**config.mk**
```make
export PLATFORM = ihp-sg13g2
export DESIGN_NAME = dot_matrix_row_scanner
export DESIGN_NICKNAME = d
export VERILOG_FILES = /design/src/rtl/dot_matrix_pkg.sv /design/src/rtl/dot_matrix_row_scanner_edge_tick.sv /design/src/rtl/dot_matrix_row_scanner.sv
export SDC_FILE = /design/constraint.sdc
export NUM_CORES = 1
export LEC_CHECK = 0
export BUFFER_PORTS_ARGS = -buffer_cell sg13g2_buf_2
export CAP_MARGIN = 30
export CORE_AREA = 25 25 198 201
export CTS_BUF_LIST = sg13g2_buf_16
export DETAILED_ROUTE_END_ITERATION = 10
export DIE_AREA = 0 0 223 226
export PLACE_DENSITY = 0.73
export SLEW_MARGIN = 0
export SYNTH_ARGS = -nofsm -noshare
export SYNTH_HDL_FRONTEND = slang
export SYNTH_HIERARCHICAL = 1
export SYNTH_SLANG_ARGS = --single-unit
export TNS_END_PERCENT = 50
```
**constraint.sdc**
```tcl
create_clock -name clk -period 1.6 [get_ports clk]
set_input_delay 0.32 -clock clk [delete_from_list [all_inputs] [get_ports clk]]
set_output_delay 0.32 -clock clk [all_outputs]
set_load 0.02 [all_outputs]
```
**src/rtl/dot_matrix_pkg.sv**
```systemverilog
// ----------------------------------------------------------------------------
// dot_matrix_pkg
//   Shared definitions for the 8x8 dot-matrix display path.
//   - ROWS_DEF / COLS_DEF / BLANK_CYCLES_DEF : default geometry and blanking
//   - scan_state_t                           : row-scan FSM state encoding
//   - row_aw()                               : row address width for N rows
// ----------------------------------------------------------------------------
package dot_matrix_pkg;

    localparam int ROWS_DEF         = 8;
    localparam int COLS_DEF         = 8;
    localparam int BLANK_CYCLES_DEF = 2;

    typedef enum logic [1:0] {
        IDLE  = 2'd0,
        SCAN  = 2'd1,
        BLANK = 2'd2
    } scan_state_t;

    // Address width for a row index; never narrower than one bit.
    function automatic int row_aw(input int rows);
        return (rows > 1) ? $clog2(rows) : 1;
    endfunction

endpackage

```
**src/rtl/dot_matrix_row_scanner_edge_tick.sv**
```systemverilog
// ----------------------------------------------------------------------------
// edge_tick
//   Registered rising-edge detector. Turns a slow level (e.g. a divided clock)
//   into a single clk-wide tick, one clk after the rise is first sampled.
//   Ports:
//     clk  in  system clock
//     rst  in  asynchronous, active-low reset
//     sig  in  slow input level (already synchronous to clk)
//     tick out one-cycle pulse per rising edge of sig
// ----------------------------------------------------------------------------
module edge_tick (
    input  logic clk,
    input  logic rst,
    input  logic sig,
    output logic tick
);

    logic sig_d;

    always_ff @(posedge clk or negedge rst) begin
        if (!rst) begin
            sig_d <= 1'b0;
            tick  <= 1'b0;
        end else begin
            sig_d <= sig;
            tick  <= sig & ~sig_d;
        end
    end

endmodule

```
**src/rtl/dot_matrix_row_scanner.sv**
```systemverilog
// ----------------------------------------------------------------------------
// dot_matrix_row_scanner
//   Row-scan engine for the dot-matrix display. Each rising edge of scan_clk
//   (the divided clock, sampled in the clk domain) advances one row. The frame
//   image is double-buffered: writes land in the back buffer, and a requested
//   swap only takes effect when row 0 is about to be driven, so a frame is
//   never shown half old / half new.
//
//   Optional build macro: DOT_SCAN_BLANK_EN
//     Defined   -> each row change inserts BLANK_CYCLES clk cycles of all-off
//                  output; ticks arriving while blanking are dropped.
//     Undefined -> row changes directly on the tick.
//
//   Ports:
//     clk, rst     system clock, asynchronous active-low reset
//     scan_clk     divided clock; each rising edge is one scan tick
//     wr_en/wr_row/wr_data  write one row image into the back buffer
//     swap_req     request a front/back swap at the next frame boundary
//     swap_ack     one-cycle pulse when the swap happens
//     row_sel      one-hot active-high row enable
//     col_data     column data for the selected row
//     frame_start  one-cycle pulse when row 0 is driven
// ----------------------------------------------------------------------------
module dot_matrix_row_scanner
    import dot_matrix_pkg::*;
#(
    parameter int ROWS         = ROWS_DEF,
    parameter int COLS         = COLS_DEF,
    parameter int BLANK_CYCLES = BLANK_CYCLES_DEF
) (
    input  logic                      clk,
    input  logic                      rst,
    input  logic                      scan_clk,
    input  logic                      wr_en,
    input  logic [row_aw(ROWS)-1:0]   wr_row,
    input  logic [COLS-1:0]           wr_data,
    input  logic                      swap_req,
    output logic                      swap_ack,
    output logic [ROWS-1:0]           row_sel,
    output logic [COLS-1:0]           col_data,
    output logic                      frame_start
);

    localparam int                RAW      = row_aw(ROWS);
    localparam logic [RAW-1:0]    LAST_ROW = RAW'(ROWS - 1);
    localparam logic [RAW:0]      ROWS_W   = (RAW + 1)'(ROWS);
    localparam logic [ROWS-1:0]   ROW_ONE  = ROWS'(1);

    scan_state_t state, state_nxt;

    logic                              tick;
    logic [1:0][ROWS-1:0][COLS-1:0]    fbuf;
    logic                              front;
    logic                              back;
    logic                              pending;
    logic [RAW-1:0]                    row_idx;
    logic [RAW-1:0]                    row_inc;
    logic [RAW-1:0]                    nr;
    logic                              drive;
    logic                              blank_enter;
    logic                              do_swap;
    logic                              new_front;
    logic                              wr_ok;
    logic [COLS-1:0]                   col_next;

`ifdef DOT_SCAN_BLANK_EN
    localparam int BCW = (BLANK_CYCLES > 1) ? $clog2(BLANK_CYCLES) : 1;
    logic [BCW-1:0] blank_cnt;
`endif

    edge_tick u_tick (
        .clk  (clk),
        .rst  (rst),
        .sig  (scan_clk),
        .tick (tick)
    );

    // ------------------------------------------------------------------
    // FSM: state register
    // ------------------------------------------------------------------
    always_ff @(posedge clk or negedge rst) begin
        if (!rst) state <= IDLE;
        else      state <= state_nxt;
    end

    // ------------------------------------------------------------------
    // FSM: next state
    // ------------------------------------------------------------------
    always_comb begin
        state_nxt = state;
        case (state)
            IDLE: if (tick) state_nxt = SCAN;
`ifdef DOT_SCAN_BLANK_EN
            SCAN:  if (tick) state_nxt = BLANK;
            BLANK: if (blank_cnt == '0) state_nxt = SCAN;
`else
            SCAN: ;
`endif
            default: state_nxt = IDLE;
        endcase
    end

    // ------------------------------------------------------------------
    // FSM: outputs (row-load strobe, next row index, blank entry)
    // ------------------------------------------------------------------
    assign row_inc = (row_idx == LAST_ROW) ? '0 : row_idx + RAW'(1);

    always_comb begin
        drive       = 1'b0;
        blank_enter = 1'b0;
        nr          = row_idx;
        case (state)
            // First tick after reset always starts a frame at row 0.
            IDLE: if (tick) begin
                drive = 1'b1;
                nr    = '0;
            end
            SCAN: if (tick) begin
`ifdef DOT_SCAN_BLANK_EN
                blank_enter = 1'b1;
`else
                drive = 1'b1;
                nr    = row_inc;
`endif
            end
`ifdef DOT_SCAN_BLANK_EN
            // row_idx still holds the previous row while blanking.
            BLANK: if (blank_cnt == '0) begin
                drive = 1'b1;
                nr    = row_inc;
            end
`endif
            default: ;
        endcase
    end

    // ------------------------------------------------------------------
    // Frame buffer swap and write path
    // ------------------------------------------------------------------
    assign back      = ~front;
    assign wr_ok     = wr_en && ({1'b0, wr_row} < ROWS_W);
    assign do_swap   = drive && (nr == '0) && pending;
    assign new_front = front ^ do_swap;

    // On a swap edge the buffer being written is the one about to become
    // front, so a same-edge write to the row being loaded is forwarded.
    assign col_next = (do_swap && wr_ok && (wr_row == nr)) ? wr_data
                                                          : fbuf[new_front][nr];

    // Writes always target the pre-swap back buffer.
    always_ff @(posedge clk or negedge rst) begin
        if (!rst)       fbuf             <= '0;
        else if (wr_ok) fbuf[back][wr_row] <= wr_data;
    end

    // ------------------------------------------------------------------
    // Scan datapath registers
    // ------------------------------------------------------------------
    always_ff @(posedge clk or negedge rst) begin
        if (!rst) begin
            row_idx     <= '0;
            row_sel     <= '0;
            col_data    <= '0;
            frame_start <= 1'b0;
            swap_ack    <= 1'b0;
            front       <= 1'b0;
            pending     <= 1'b0;
        end else begin
            frame_start <= drive && (nr == '0);
            swap_ack    <= do_swap;
            front       <= new_front;
            // A request landing on the swap edge is absorbed by that swap.
            pending     <= do_swap ? 1'b0 : (pending | swap_req);
            if (drive) begin
                row_idx  <= nr;
                row_sel  <= ROW_ONE << nr;
                col_data <= col_next;
            end else if (blank_enter) begin
                row_sel  <= '0;
                col_data <= '0;
            end
        end
    end

`ifdef DOT_SCAN_BLANK_EN
    always_ff @(posedge clk or negedge rst) begin
        if (!rst)                                   blank_cnt <= '0;
        else if (blank_enter)                       blank_cnt <= BCW'(BLANK_CYCLES - 1);
        else if (state == BLANK && blank_cnt != '0) blank_cnt <= blank_cnt - BCW'(1);
    end
`endif

endmodule
```
==> results of run 1 <==
## per-stage QoR
stage / cell area, um^2 / hold slack [ns] / cells / worst slack (ns)
after global placement: 17000 / 0.227 / 1070 / 0.124
final: 19300 / 0.132 / 1127 / 0.0693
after floorplan: 16200 / 0.223 / 948 / 0.371
after global routing: 19300 / 0.0919 / 1127 / -0.0189
after detailed placement: 17000 / 0.237 / 1070 / 0.0734
after CTS: 19300 / 0.104 / 1125 / 0.0402
## worst max-delay path: stages, from the launching register on
cell	delay [ns]
dfrbpq_1	0.27
buf_4	0.17
nor2b_2	0.13
nand3_1	0.09
buf_4	0.10
buf_4	0.09
buf_1	0.11
or2_1	0.12
nand3_1	0.04
o21ai_1	0.09
o21ai_1	0.11
o21ai_1	0.08
## cells in the mapped netlist
cell / number
nand2b_1: 21
dfrbpq_1: 154
buf_4: 10
a22oi_1: 32
nor2b_1: 5
nor3_2: 14
nor2_1: 57
buf_2: 35
inv_4: 2
inv_2: 2
nor4_1: 7
nor3_1: 31
nand4_1: 5
nor2b_2: 3
nand3b_1: 3
mux2_1: 112
buf_1: 43
xor2_1: 2
nor4_2: 2
buf_8: 10
nand3_1: 8
nand2_2: 4
nand2_1: 44
a221oi_1: 39
or2_1: 22
inv_1: 39
nor2_2: 3
a21oi_1: 43
o21ai_1: 117
xnor2_1: 1
or3_1: 3
a21o_1: 28
and2_1: 45
nand2b_2: 2
## power by group
part	internal, uW	switching, uW
clock network	4440	1580
logic	1940	1980
registers	7580	894
## how the worst max path moves through the flow
stage / startpoint / endpoint / slack, ns / depth (start not counted)
after global routing: state[0]$_DFFE_PN0P_ / col_data[1]$_DFFE_PN0P_ / -0.02 / 11
after CTS: row_idx[1]$_DFFE_PN0P_ / col_data[7]$_DFFE_PN0P_ / 0.04 / 10
after global placement: row_idx[1]$_DFFE_PN0P_ / col_data[7]$_DFFE_PN0P_ / 0.12 / 10
after floorplan: u_tick/tick$_DFF_PN0_ / col_data[5]$_DFFE_PN0P_ / 0.37 / 10
after detailed placement: state[0]$_DFFE_PN0P_ / col_data[5]$_DFFE_PN0P_ / 0.07 / 10
final: state[0]$_DFFE_PN0P_ / col_data[5]$_DFFE_PN0P_ / 0.07 / 11
## final cells by class
cell class / instances / area [um^2] / area share [%]
clock buffer: 49 / 2220 / 11.5
clock inverter: 6 / 32.7 / 0.169
inverter: 43 / 249 / 1.29
multi-input combinational: 653 / 7350 / 38.1
sequential: 154 / 7550 / 39.1
timing repair buffer: 222 / 1900 / 9.86
## metal layers
layer / global-route usage (%) / vias up
Metal5: 0 / -
Metal3: 16.1 / 382
Metal1: - / 3819
Metal4: 0.354 / 5
Metal2: 24.7 / 3774
## kinds of logic (layout without fill, tap and decap cells)
kind of cell / after synthesis / after routing / share of synthesized area (%)
AOI/OAI and AO/OA: 259 / 259 / 16.8
xor gates and xnor gates: 3 / 3 / 0.270
buffers and inverters: 141 / 320 / 7.80
DFF: 154 / 154 / 46.7
muxes: 112 / 112 / 12.6
and+or+nand+nor: 279 / 279 / 15.8
## repair_timing
action,CTS,global route
setup buffers,0,2
endpoints found under the setup margin,0,8
hold buffers,0,0
gates resized for setup,0,8
## registers in the layout, summed over array words and instances (netlist names)
| name | count |
|---|---|
| col_data | 8 |
| fbuf | 128 |
| frame_start | 1 |
| front | 1 |
| pending | 1 |
| row_idx | 3 |
| row_sel | 8 |
| state | 1 |
| swap_ack | 1 |
| u_tick/sig_d | 1 |
| u_tick/tick | 1 |
==> run summary, run 1 <==
Max Cap Viol = 0
vias after detailed routing = 7980
Final period util = 95.7%
Clock Skew = 0.00480 ns
endpoints failing setup = 0
Seq/Total Area, Yosys = 46.7%
CTS clk-pin slew, worst paths = 0.02 ns
post-synthesis register bit count = 154
Synth area leaders = dfrbpq_1 (47%), mux2_1 (13%), o21ai_1 (6.6%)
WL final = 38.1 mm
syn_area_per_cell = 17.0 um^2
FMAX = 0.653 GHz
TritonRoute pass-1 iters = 5
post-DP HPWL = 27.7 mm
vias in the first global route = 7804
Clock Latency Late Sink = 0.29 ns
violations in the final reports = max-fanout violations
WP data arrival = 1.69 ns
Antenna Diode Count = 0
Placer Congestion = 0.492
Core Rows = 46
Final Power = 18400 uW
first-pass GRT wire length = 57.2 mm
post-layout util = 64.4%
Via density = 7.08
# fillers = 1434
critical path class = reg -> reg
DRT Metal2 WL = 18.3 mm
CP max FO = 8
fraction of layout cells with a size suffix above 1 = 15.9%
Die W = 223 um
Remaining DRCs = 0
clk sinks = 154
Pins Over Slew Limit = 0
IO Pins = 34
final net count = 1139
r2r setup slk = 0.07 ns
Synth Instances = 948
DIE HEIGHT = 226 um
CP endpoint kind = flip-flop
Total GRT Usage = 10.1%
detailed router's first-iteration violation count = 698
R2R cell count = 11
commonest non-fill, non-tap cell in the layout = dfrbpq_1
share of the synthesized area in the top cell type = 46.7%
WL Metal4 = 2.69 mm
Worst Hold Class = in -> reg
largest net degree at the start of global routing = 17
drt wl/cell = 33.8 um
global route overflow = 0
WL Metal3 = 17.1 mm
WHS Path Cells = 1
measured slew at the worst slew-check pin = 0.367 ns
Post-Syn Nets = 964
leakage power = 0.823 uW
clk root buf = buf_16
hold endpoint = u_tick/sig_d$_DFF_PN0_
Final Critical Period = 1.53 ns
Top Layer Used = Metal5
TritonCTS clock tree = done
Warnings, synthesis = 4
Core ar. = 0.0300 mm^2
mapped cell area = 0.0162 mm^2
area grow syn2layout = 19.5%
max-fanout violation count = 1
H-tree Lvls = 5
outcome = finished with violations
Setup TNS = 0 ns
CP Data Required Time = 1.76 ns
I/O Buffers = 33
Antenna Nets Post-Route = 0
library cells used by synthesis = 34
worst vdd rail ir drop = 45.4 mV
clk buf depth = 3
Final Hold Viols = 0
hold path start = scan_clk
cell taking the most area after synthesis = dfrbpq_1
Starting Density = 53.9%
CP Launch Type = flip-flop
Well Taps = 0
Die Area = 0.0504 mm^2
Pwr per Cell Area = 954 mW/mm^2
Slew headroom = 85.4%
reg-to-reg critical path endpoint = col_data[5]$_DFFE_PN0P_
initial antenna violation count = 0
reg2reg start = state[0]$_DFFE_PN0P_
Num CTS Buffers = 49
most frequent cells in the layout = dfrbpq_1 (152), buf_1 (126), o21ai_1 (117)
Power figures use the tool's default switching activity.
==> run 2, diff against run 1 <==
--- a/config.mk
+++ b/config.mk
@@ -11,7 +11,7 @@
 export CTS_BUF_LIST = sg13g2_buf_16
 export DETAILED_ROUTE_END_ITERATION = 10
 export DIE_AREA = 0 0 223 226
-export PLACE_DENSITY = 0.73
+export PLACE_DENSITY = 0.82
 export SLEW_MARGIN = 0
 export SYNTH_ARGS = -nofsm -noshare
 export SYNTH_HDL_FRONTEND = slang
==> run 2 against run 1 <==
Compared with the run above:
- the flow still finishes with violations (max-fanout violations)
- global-route usage is 0.069 points lower
- final cell count is 0.35% lower
- count of clock-buffer cells in the layout stayed put
- sequential share of layout area is 0.052 points higher
- non-clock buffer count is 4 lower
- cell area hardly changed
- largest cell class unchanged
- worst hold slack worse by 0.0034 ns
==> run summary, run 2 (same netlist as run 1, synthesis figures left out) <==
Remaining DRCs = 0 (unchanged)
vias in the first global route = 7859 (was 7804)
clk root buf = buf_16 (unchanged)
post-DP HPWL = 27.7 mm (about the same)
multi-input logic area = 0.00736 mm^2 (was 0.00735 mm^2)
reg2reg start = row_idx[1]$_DFFE_PN0P_ (was state[0]$_DFFE_PN0P_)
grt Metal4 use = 0.708% (was 0.354%)
busiest grt layer = Metal2 (unchanged)
Setup TNS = 0 ns (unchanged)
critical path class = reg -> reg (unchanged)
Final period util = 96.9% (was 95.7%)
Slew headroom = 86.3% (was 85.4%)
endpoints failing setup = 0 (unchanged)
Final Hold Viols = 0 (unchanged)
FMAX = 0.645 GHz (was 0.653 GHz)
largest register by flop count = fbuf (unchanged)
# fillers = 1396 (was 1434)
I/O Buffers = 33 (unchanged)
TritonRoute pass-1 iters = 5 (unchanged)
area post-placement = 0.0170 mm^2 (about the same)
Starting Density = 53.9% (unchanged)
initial antenna violation count = 0 (unchanged)
Placer Congestion = 0.507 (was 0.492)
Via density = 7.19 (was 7.08)
detailed router's first-iteration violation count = 676 (was 698)
worst vdd rail ir drop = 20.7 mV (was 45.4 mV)
origin of the worst setup path = row_idx[1]$_DFFE_PN0P_ (was state[0]$_DFFE_PN0P_)
Reg area = 0.00755 mm^2 (about the same)
H-tree Lvls = 5 (unchanged)
CTS clk-pin slew, worst paths = 0.02 ns (about the same)
WP data arrival = 1.71 ns (was 1.69 ns)
fraction of layout cells with a size suffix above 1 = 15.7% (was 15.9%)
Die W = 223 um (unchanged)
# placed instances = 1065 (was 1070)
DIE HEIGHT = 226 um (unchanged)
Max Cap Viol = 0 (unchanged)
measured slew at the worst slew-check pin = 0.344 ns (was 0.367 ns)
number of flip-flops in the largest register = 128 (unchanged)
Metal2 GRT Util = 24.8% (was 24.7%)
Core Rows = 46 (unchanged)
hold path start = scan_clk (unchanged)
CP max FO = 7 (was 8)
Antenna Diode Count = 0 (unchanged)
Worst Hold Class = in -> reg (unchanged)
commonest non-fill, non-tap cell in the layout = dfrbpq_1 (unchanged)
Antenna Nets Post-Route = 0 (unchanged)
CP Data Required Time = 1.75 ns (was 1.76 ns)
Num CTS Buffers = 49 (unchanged)
CP Launch Type = flip-flop (unchanged)
Final Critical Period = 1.55 ns (was 1.53 ns)
final net count = 1135 (was 1139)
Pwr per Cell Area = 957 mW/mm^2 (was 954 mW/mm^2)
vias after detailed routing = 8073 (was 7980)
most frequent cells in the layout = dfrbpq_1 (150), buf_1 (129), o21ai_1 (117) (was dfrbpq_1 (152), buf_1 (126), o21ai_1 (117))
largest net degree at the start of global routing = 17 (unchanged)
global route overflow = 0 (unchanged)
leakage power = 0.829 uW (was 0.823 uW)
max-fanout violation count = 1 (unchanged)
Well Taps = 0 (unchanged)
WL final = 38.1 mm (about the same)
Core ar. = 0.0300 mm^2 (unchanged)
global-route Metal3 utilization = 15.4% (was 16.1%)
post-route cell area = 0.0193 mm^2 (about the same)
CP endpoint kind = flip-flop (unchanged)
Clock Latency Late Sink = 0.29 ns (about the same)
first-pass GRT wire length = 57.8 mm (was 57.2 mm)
Regs by FF count = fbuf (128), col_data (8), row_sel (8) (unchanged)
Die Area = 0.0504 mm^2 (unchanged)
r2r setup slk = 0.05 ns (was 0.07 ns)
Clock Skew = 0.00563 ns (was 0.00480 ns)
clk sinks = 154 (unchanged)
IO Pins = 34 (unchanged)
area grow syn2layout = 19.4% (was 19.5%)
outcome = finished with violations (unchanged)
Pins Over Slew Limit = 0 (unchanged)
final hold slack = 0.129 ns (was 0.132 ns)
Total GRT Usage = 10.0% (was 10.1%)
drt wl/cell = 33.9 um (was 33.8 um)
post-route insts no fill = 1123 (was 1127)
TritonCTS clock tree = done (unchanged)
clk buf depth = 3 (unchanged)
violations in the final reports = max-fanout violations (unchanged)
-- run 2: what timing repair did --
item	4_1_cts	5_1_grt
endpoints found under the setup margin	2	7
pin swaps	0	6
gates resized for setup	2	19
setup buffers	0	3
hold buffers	0	0
-- run 2: per-stage QoR --
stage	util (%)	setup WS, ns	power (uW)
floorplan	-	0.371	11100
finish	64.4	0.0489	18500
CTS	64.1	0.00318	18300
detailed placement	56.6	0.0121	12300
global route	64.4	-0.0273	19100
global placement	56.6	0.0948	12100
-- run 2: final timing paths --
path / end / depth (start not counted)
hold reg to reg: u_tick/tick$_DFF_PN0_ / 1
setup / recovery: col_data[0]$_DFFE_PN0P_ / 10
setup reg to reg: col_data[0]$_DFFE_PN0P_ / 10
max in group asynchronous: fbuf[69]$_DFFE_PN0P_ / 3
min in group asynchronous: fbuf[121]$_DFFE_PN0P_ / 2
hold / removal: u_tick/sig_d$_DFF_PN0_ / 1
-- run 2: cell type report --
cell class	instances	area share, %
Timing Repair Buffer	218	9.69
Sequential cell	154	39.1
Inverter	43	1.29
Clock buffer	49	11.5
Clock inverter	6	0.169
Multi-Input combinational cell	653	38.2
-- run 2: routing by layer --
layer	share of wire, %	vias up	wire, um
Metal5	0.055	-	21
Metal4	8.2	2	3140
Metal3	43	481	16500
Metal2	48	3786	18400
Metal1	-	3804	-
-- run 2: worst max-delay path: stages, from the launching register on --
cell	delay, ns
dfrbpq_2	0.21
buf_8	0.09
buf_1	0.13
buf_1	0.15
nor2b_1	0.19
nand4_1	0.20
nand2b_1	0.08
nand3_1	0.09
nand2_1	0.08
o21ai_1	0.09
o21ai_1	0.10
-- run 2: power breakdown --
group          switching, uW  internal [uW]
sequential               869           7580
clock                   1570           4440
combinational           2050           1950
==> run 3, diff against run 2 <==
--- a/config.mk
+++ b/config.mk
@@ -5,13 +5,14 @@
 export SDC_FILE = /design/constraint.sdc
 export NUM_CORES = 1
 export LEC_CHECK = 0
+export ABC_AREA = 1
 export BUFFER_PORTS_ARGS = -buffer_cell sg13g2_buf_2
 export CAP_MARGIN = 30
-export CORE_AREA = 25 25 198 201
+export CORE_AREA = 25 25 179 182
 export CTS_BUF_LIST = sg13g2_buf_16
 export DETAILED_ROUTE_END_ITERATION = 10
-export DIE_AREA = 0 0 223 226
-export PLACE_DENSITY = 0.82
+export DIE_AREA = 0 0 204 207
+export PLACE_DENSITY = 0.84
 export SLEW_MARGIN = 0
 export SYNTH_ARGS = -nofsm -noshare
 export SYNTH_HDL_FRONTEND = slang
==> constraint.sdc (replaced) <==
create_clock -name clk -period 1.7 [get_ports clk]
set_input_delay 0.34 -clock clk [delete_from_list [all_inputs] [get_ports clk]]
set_output_delay 0.34 -clock clk [all_outputs]
set_load 0.02 [all_outputs]
==> run 3 against run 2 <==
Compared with the run above:
- combinational power down 23%
- maximum frequency down 5.4%
- first-iteration DRC count down 7.1%
- die area down 16%
- non-clock buffer count down 59
- the flow still finishes with violations (max-fanout violations)
- critical path depth up 3
- total power down 11%
- routed wire length down 24%
- cell area down 16%
==> run summary, run 3 <==
Synth Instances = 794 (was 948)
Max Cap Viol = 0 (unchanged)
first-pass GRT wire length = 44.1 mm (was 57.8 mm)
I/O Buffers = 33 (unchanged)
H-tree Lvls = 5 (unchanged)
Synth Flop Type = dfrbpq_1 (unchanged)
Placer Congestion = 0.527 (was 0.507)
CP Launch Type = flip-flop (unchanged)
final net count = 974 (was 1135)
DRT Metal2 WL = 13.9 mm (was 18.4 mm)
measured slew at the worst slew-check pin = 0.431 ns (was 0.344 ns)
pre-CTS WS = 0.0162 ns (was 0.0121 ns)
WP data arrival = 1.81 ns (was 1.71 ns)
# placed instances = 898 (was 1065)
detailed router's first-iteration violation count = 628 (was 676)
Remaining DRCs = 0 (unchanged)
Final Power = 16400 uW (was 18500 uW)
TritonCTS clock tree = done (unchanged)
initial antenna violation count = 0 (unchanged)
library cells used by synthesis = 22 (was 34)
Antenna Nets Post-Route = 0 (unchanged)
Final Critical Period = 1.64 ns (was 1.55 ns)
Core Rows = 41 (was 46)
leakage power = 0.631 uW (was 0.829 uW)
Via density = 6.89 (was 7.19)
Antenna Diode Count = 0 (unchanged)
most common cell in the netlist = nand2_1 (was dfrbpq_1)
global route overflow = 0 (unchanged)
Total GRT Usage = 9.13% (was 10.0%)
Slew headroom = 82.8% (was 86.3%)
Final period util = 96.5% (was 96.9%)
Pwr per Cell Area = 1010 mW/mm^2 (was 957 mW/mm^2)
endpoints failing setup = 0 (unchanged)
Clock Latency Late Sink = 0.29 ns (about the same)
mapped cell area = 0.0128 mm^2 (was 0.0162 mm^2)
clk sinks = 154 (unchanged)
multi-input logic area = 0.00475 mm^2 (was 0.00736 mm^2)
Core ar. = 0.0237 mm^2 (was 0.0300 mm^2)
WL Metal3 = 12.2 mm (was 16.5 mm)
outcome = finished with violations (unchanged)
IO Pins = 34 (unchanged)
drt wl/cell = 30.2 um (was 33.9 um)
RSZ-0062 raised after global routing = yes
vias in the first global route = 6333 (was 7859)
Reg area = 0.00755 mm^2 (about the same)
Regs by FF count = fbuf (128), col_data (8), row_sel (8) (unchanged)
critical path class = reg -> reg (unchanged)
Well Taps = 0 (unchanged)
clk root buf = buf_16 (unchanged)
worst vdd rail ir drop = 20.8 mV (was 20.7 mV)
share of the synthesized area in the top cell type = 58.8% (was 46.7%)
Die Area = 0.0422 mm^2 (was 0.0504 mm^2)
Post-Syn Nets = 810 (was 964)
FMAX = 0.610 GHz (was 0.645 GHz)
largest net degree at the start of global routing = 17 (unchanged)
WL final = 29.0 mm (was 38.1 mm)
Final Hold Viols = 0 (unchanged)
Worst Hold Class = in -> reg (unchanged)
Warnings, synthesis = 4 (unchanged)
Final WS setup = 0.0603 ns (was 0.0489 ns)
post-route insts no fill = 962 (was 1123)
Seq/Total Area, Yosys = 58.8% (was 46.7%)
post-DP HPWL = 19.4 mm (was 27.7 mm)
Starting Density = 54.1% (was 53.9%)
clk buf depth = 3 (unchanged)
post-synthesis register bit count = 154 (unchanged)
fraction of layout cells with a size suffix above 1 = 14.7% (was 15.7%)
syn_area_per_cell = 16.2 um^2 (was 17.0 um^2)
# fillers = 987 (was 1396)
commonest non-fill, non-tap cell in the layout = nand2_1 (was dfrbpq_1)
number of flip-flops in the largest register = 128 (unchanged)
CP Data Required Time = 1.87 ns (was 1.75 ns)
Clock Skew = 0.00820 ns (was 0.00563 ns)
CP max FO = 8 (was 7)
max-fanout violation count = 1 (unchanged)
area grow syn2layout = 25.7% (was 19.4%)
DIE HEIGHT = 207 um (was 226 um)
area post-placement = 0.0137 mm^2 (was 0.0170 mm^2)
TritonRoute pass-1 iters = 4 (was 5)
vias after detailed routing = 6632 (was 8073)
post-route cell area = 0.0161 mm^2 (was 0.0193 mm^2)
Num CTS Buffers = 49 (unchanged)
CTS clk-pin slew, worst paths = 0.02 ns (about the same)
Synth top cells by count = nand2_1 (224), dfrbpq_1 (154), o21ai_1 (107) (was dfrbpq_1 (154), o21ai_1 (117), mux2_1 (112))
post-layout util = 68.0% (was 64.4%)
Pins Over Slew Limit = 0 (unchanged)
WL Metal4 = 2.81 mm (was 3.14 mm)
Die W = 204 um (was 223 um)
CP endpoint kind = flip-flop (unchanged)
violations in the final reports = max-fanout violations (unchanged)
Synth area leaders = dfrbpq_1 (59%), nand2_1 (13%), o21ai_1 (7.6%) (was dfrbpq_1 (47%), mux2_1 (13%), o21ai_1 (6.6%))
cell taking the most area after synthesis = dfrbpq_1 (unchanged)
most frequent cells in the layout = nand2_1 (216), dfrbpq_1 (153), o21ai_1 (107) (was dfrbpq_1 (150), buf_1 (129), o21ai_1 (117))
largest register by flop count = fbuf (unchanged)
-- run 3: through the flow --
stage | hold slack (ns) | setup TNS, ns
global route | 0.132 | -0.360
global placement | 0.242 | 0
finish | 0.158 | 0
floorplan | 0.226 | 0
CTS | 0.142 | -0.0000908
detailed placement | 0.238 | 0
-- run 3: layout make-up --
cell class                      count  share of cell area (%)
Sequential cell                   154                    46.8
Multi-Input combinational cell    560                    29.4
Clock buffer                       49                    13.8
Timing Repair Buffer              159                    8.55
Inverter                           34                    1.27
Clock inverter                      6                   0.202
-- run 3: logic make-up after synthesis --
logic type	after synthesis	synth area share, %
xor gates and xnor gates	3	0.339
DFF	154	58.8
buffers and inverters	80	4.44
and+or+nand+nor	365	22.1
AOI/OAI and AO/OA	192	14.4
-- run 3: worst max-delay path, cell delays in order (launching register included) --
cell and delay, ns:
dfrbpq_2 0.22, nand2_2 0.09, nor2b_2 0.11, nand3_1 0.19
nand2_2 0.07, buf_1 0.12, xnor2_1 0.11, nand4_1 0.12
nor2_1 0.13, buf_2 0.16, inv_4 0.06, nand2_1 0.05
nand2_1 0.05, nand2_1 0.03
-- run 3: path summary, 6_finish.rpt --
path | from | end | slack, ns | depth (start not counted)
worst min-delay path | scan_clk | u_tick/sig_d$_DFF_PN0_ | 0.16 | 1
worst max register to register | u_tick/tick$_DFF_PN0_ | col_data[5]$_DFFE_PN0P_ | 0.06 | 13
worst max-delay path | u_tick/tick$_DFF_PN0_ | col_data[5]$_DFFE_PN0P_ | 0.06 | 13
worst min register to register | u_tick/sig_d$_DFF_PN0_ | u_tick/tick$_DFF_PN0_ | 0.24 | 1
max in group asynchronous | rst | fbuf[82]$_DFFE_PN0P_ | 0.84 | 3
min in group asynchronous | rst | fbuf[28]$_DFFE_PN0P_ | 0.31 | 1
-- run 3: timing repair --
item                                    in CTS  in global routing
hold buffers                                 0                  0
setup buffers                                0                 10
resized for setup                            2                 25
endpoints found under the setup margin       2                  8
pin swaps                                    0                  6
-- run 3: per-layer routing --
| metal | part of all wire, % | GRT usage (%) |
|---|---|---|
| Metal2 | 48 | 23.7 |
| Metal3 | 42 | 13.4 |
| Metal5 | 0.26 | 0 |
| Metal4 | 9.7 | 0.656 |
-- run 3: power by group --
part / switching [uW] / internal, uW
Clock: 1500 / 4180
Combinational: 1870 / 1230
Sequential: 552 / 7030
Total: 3920 / 12400
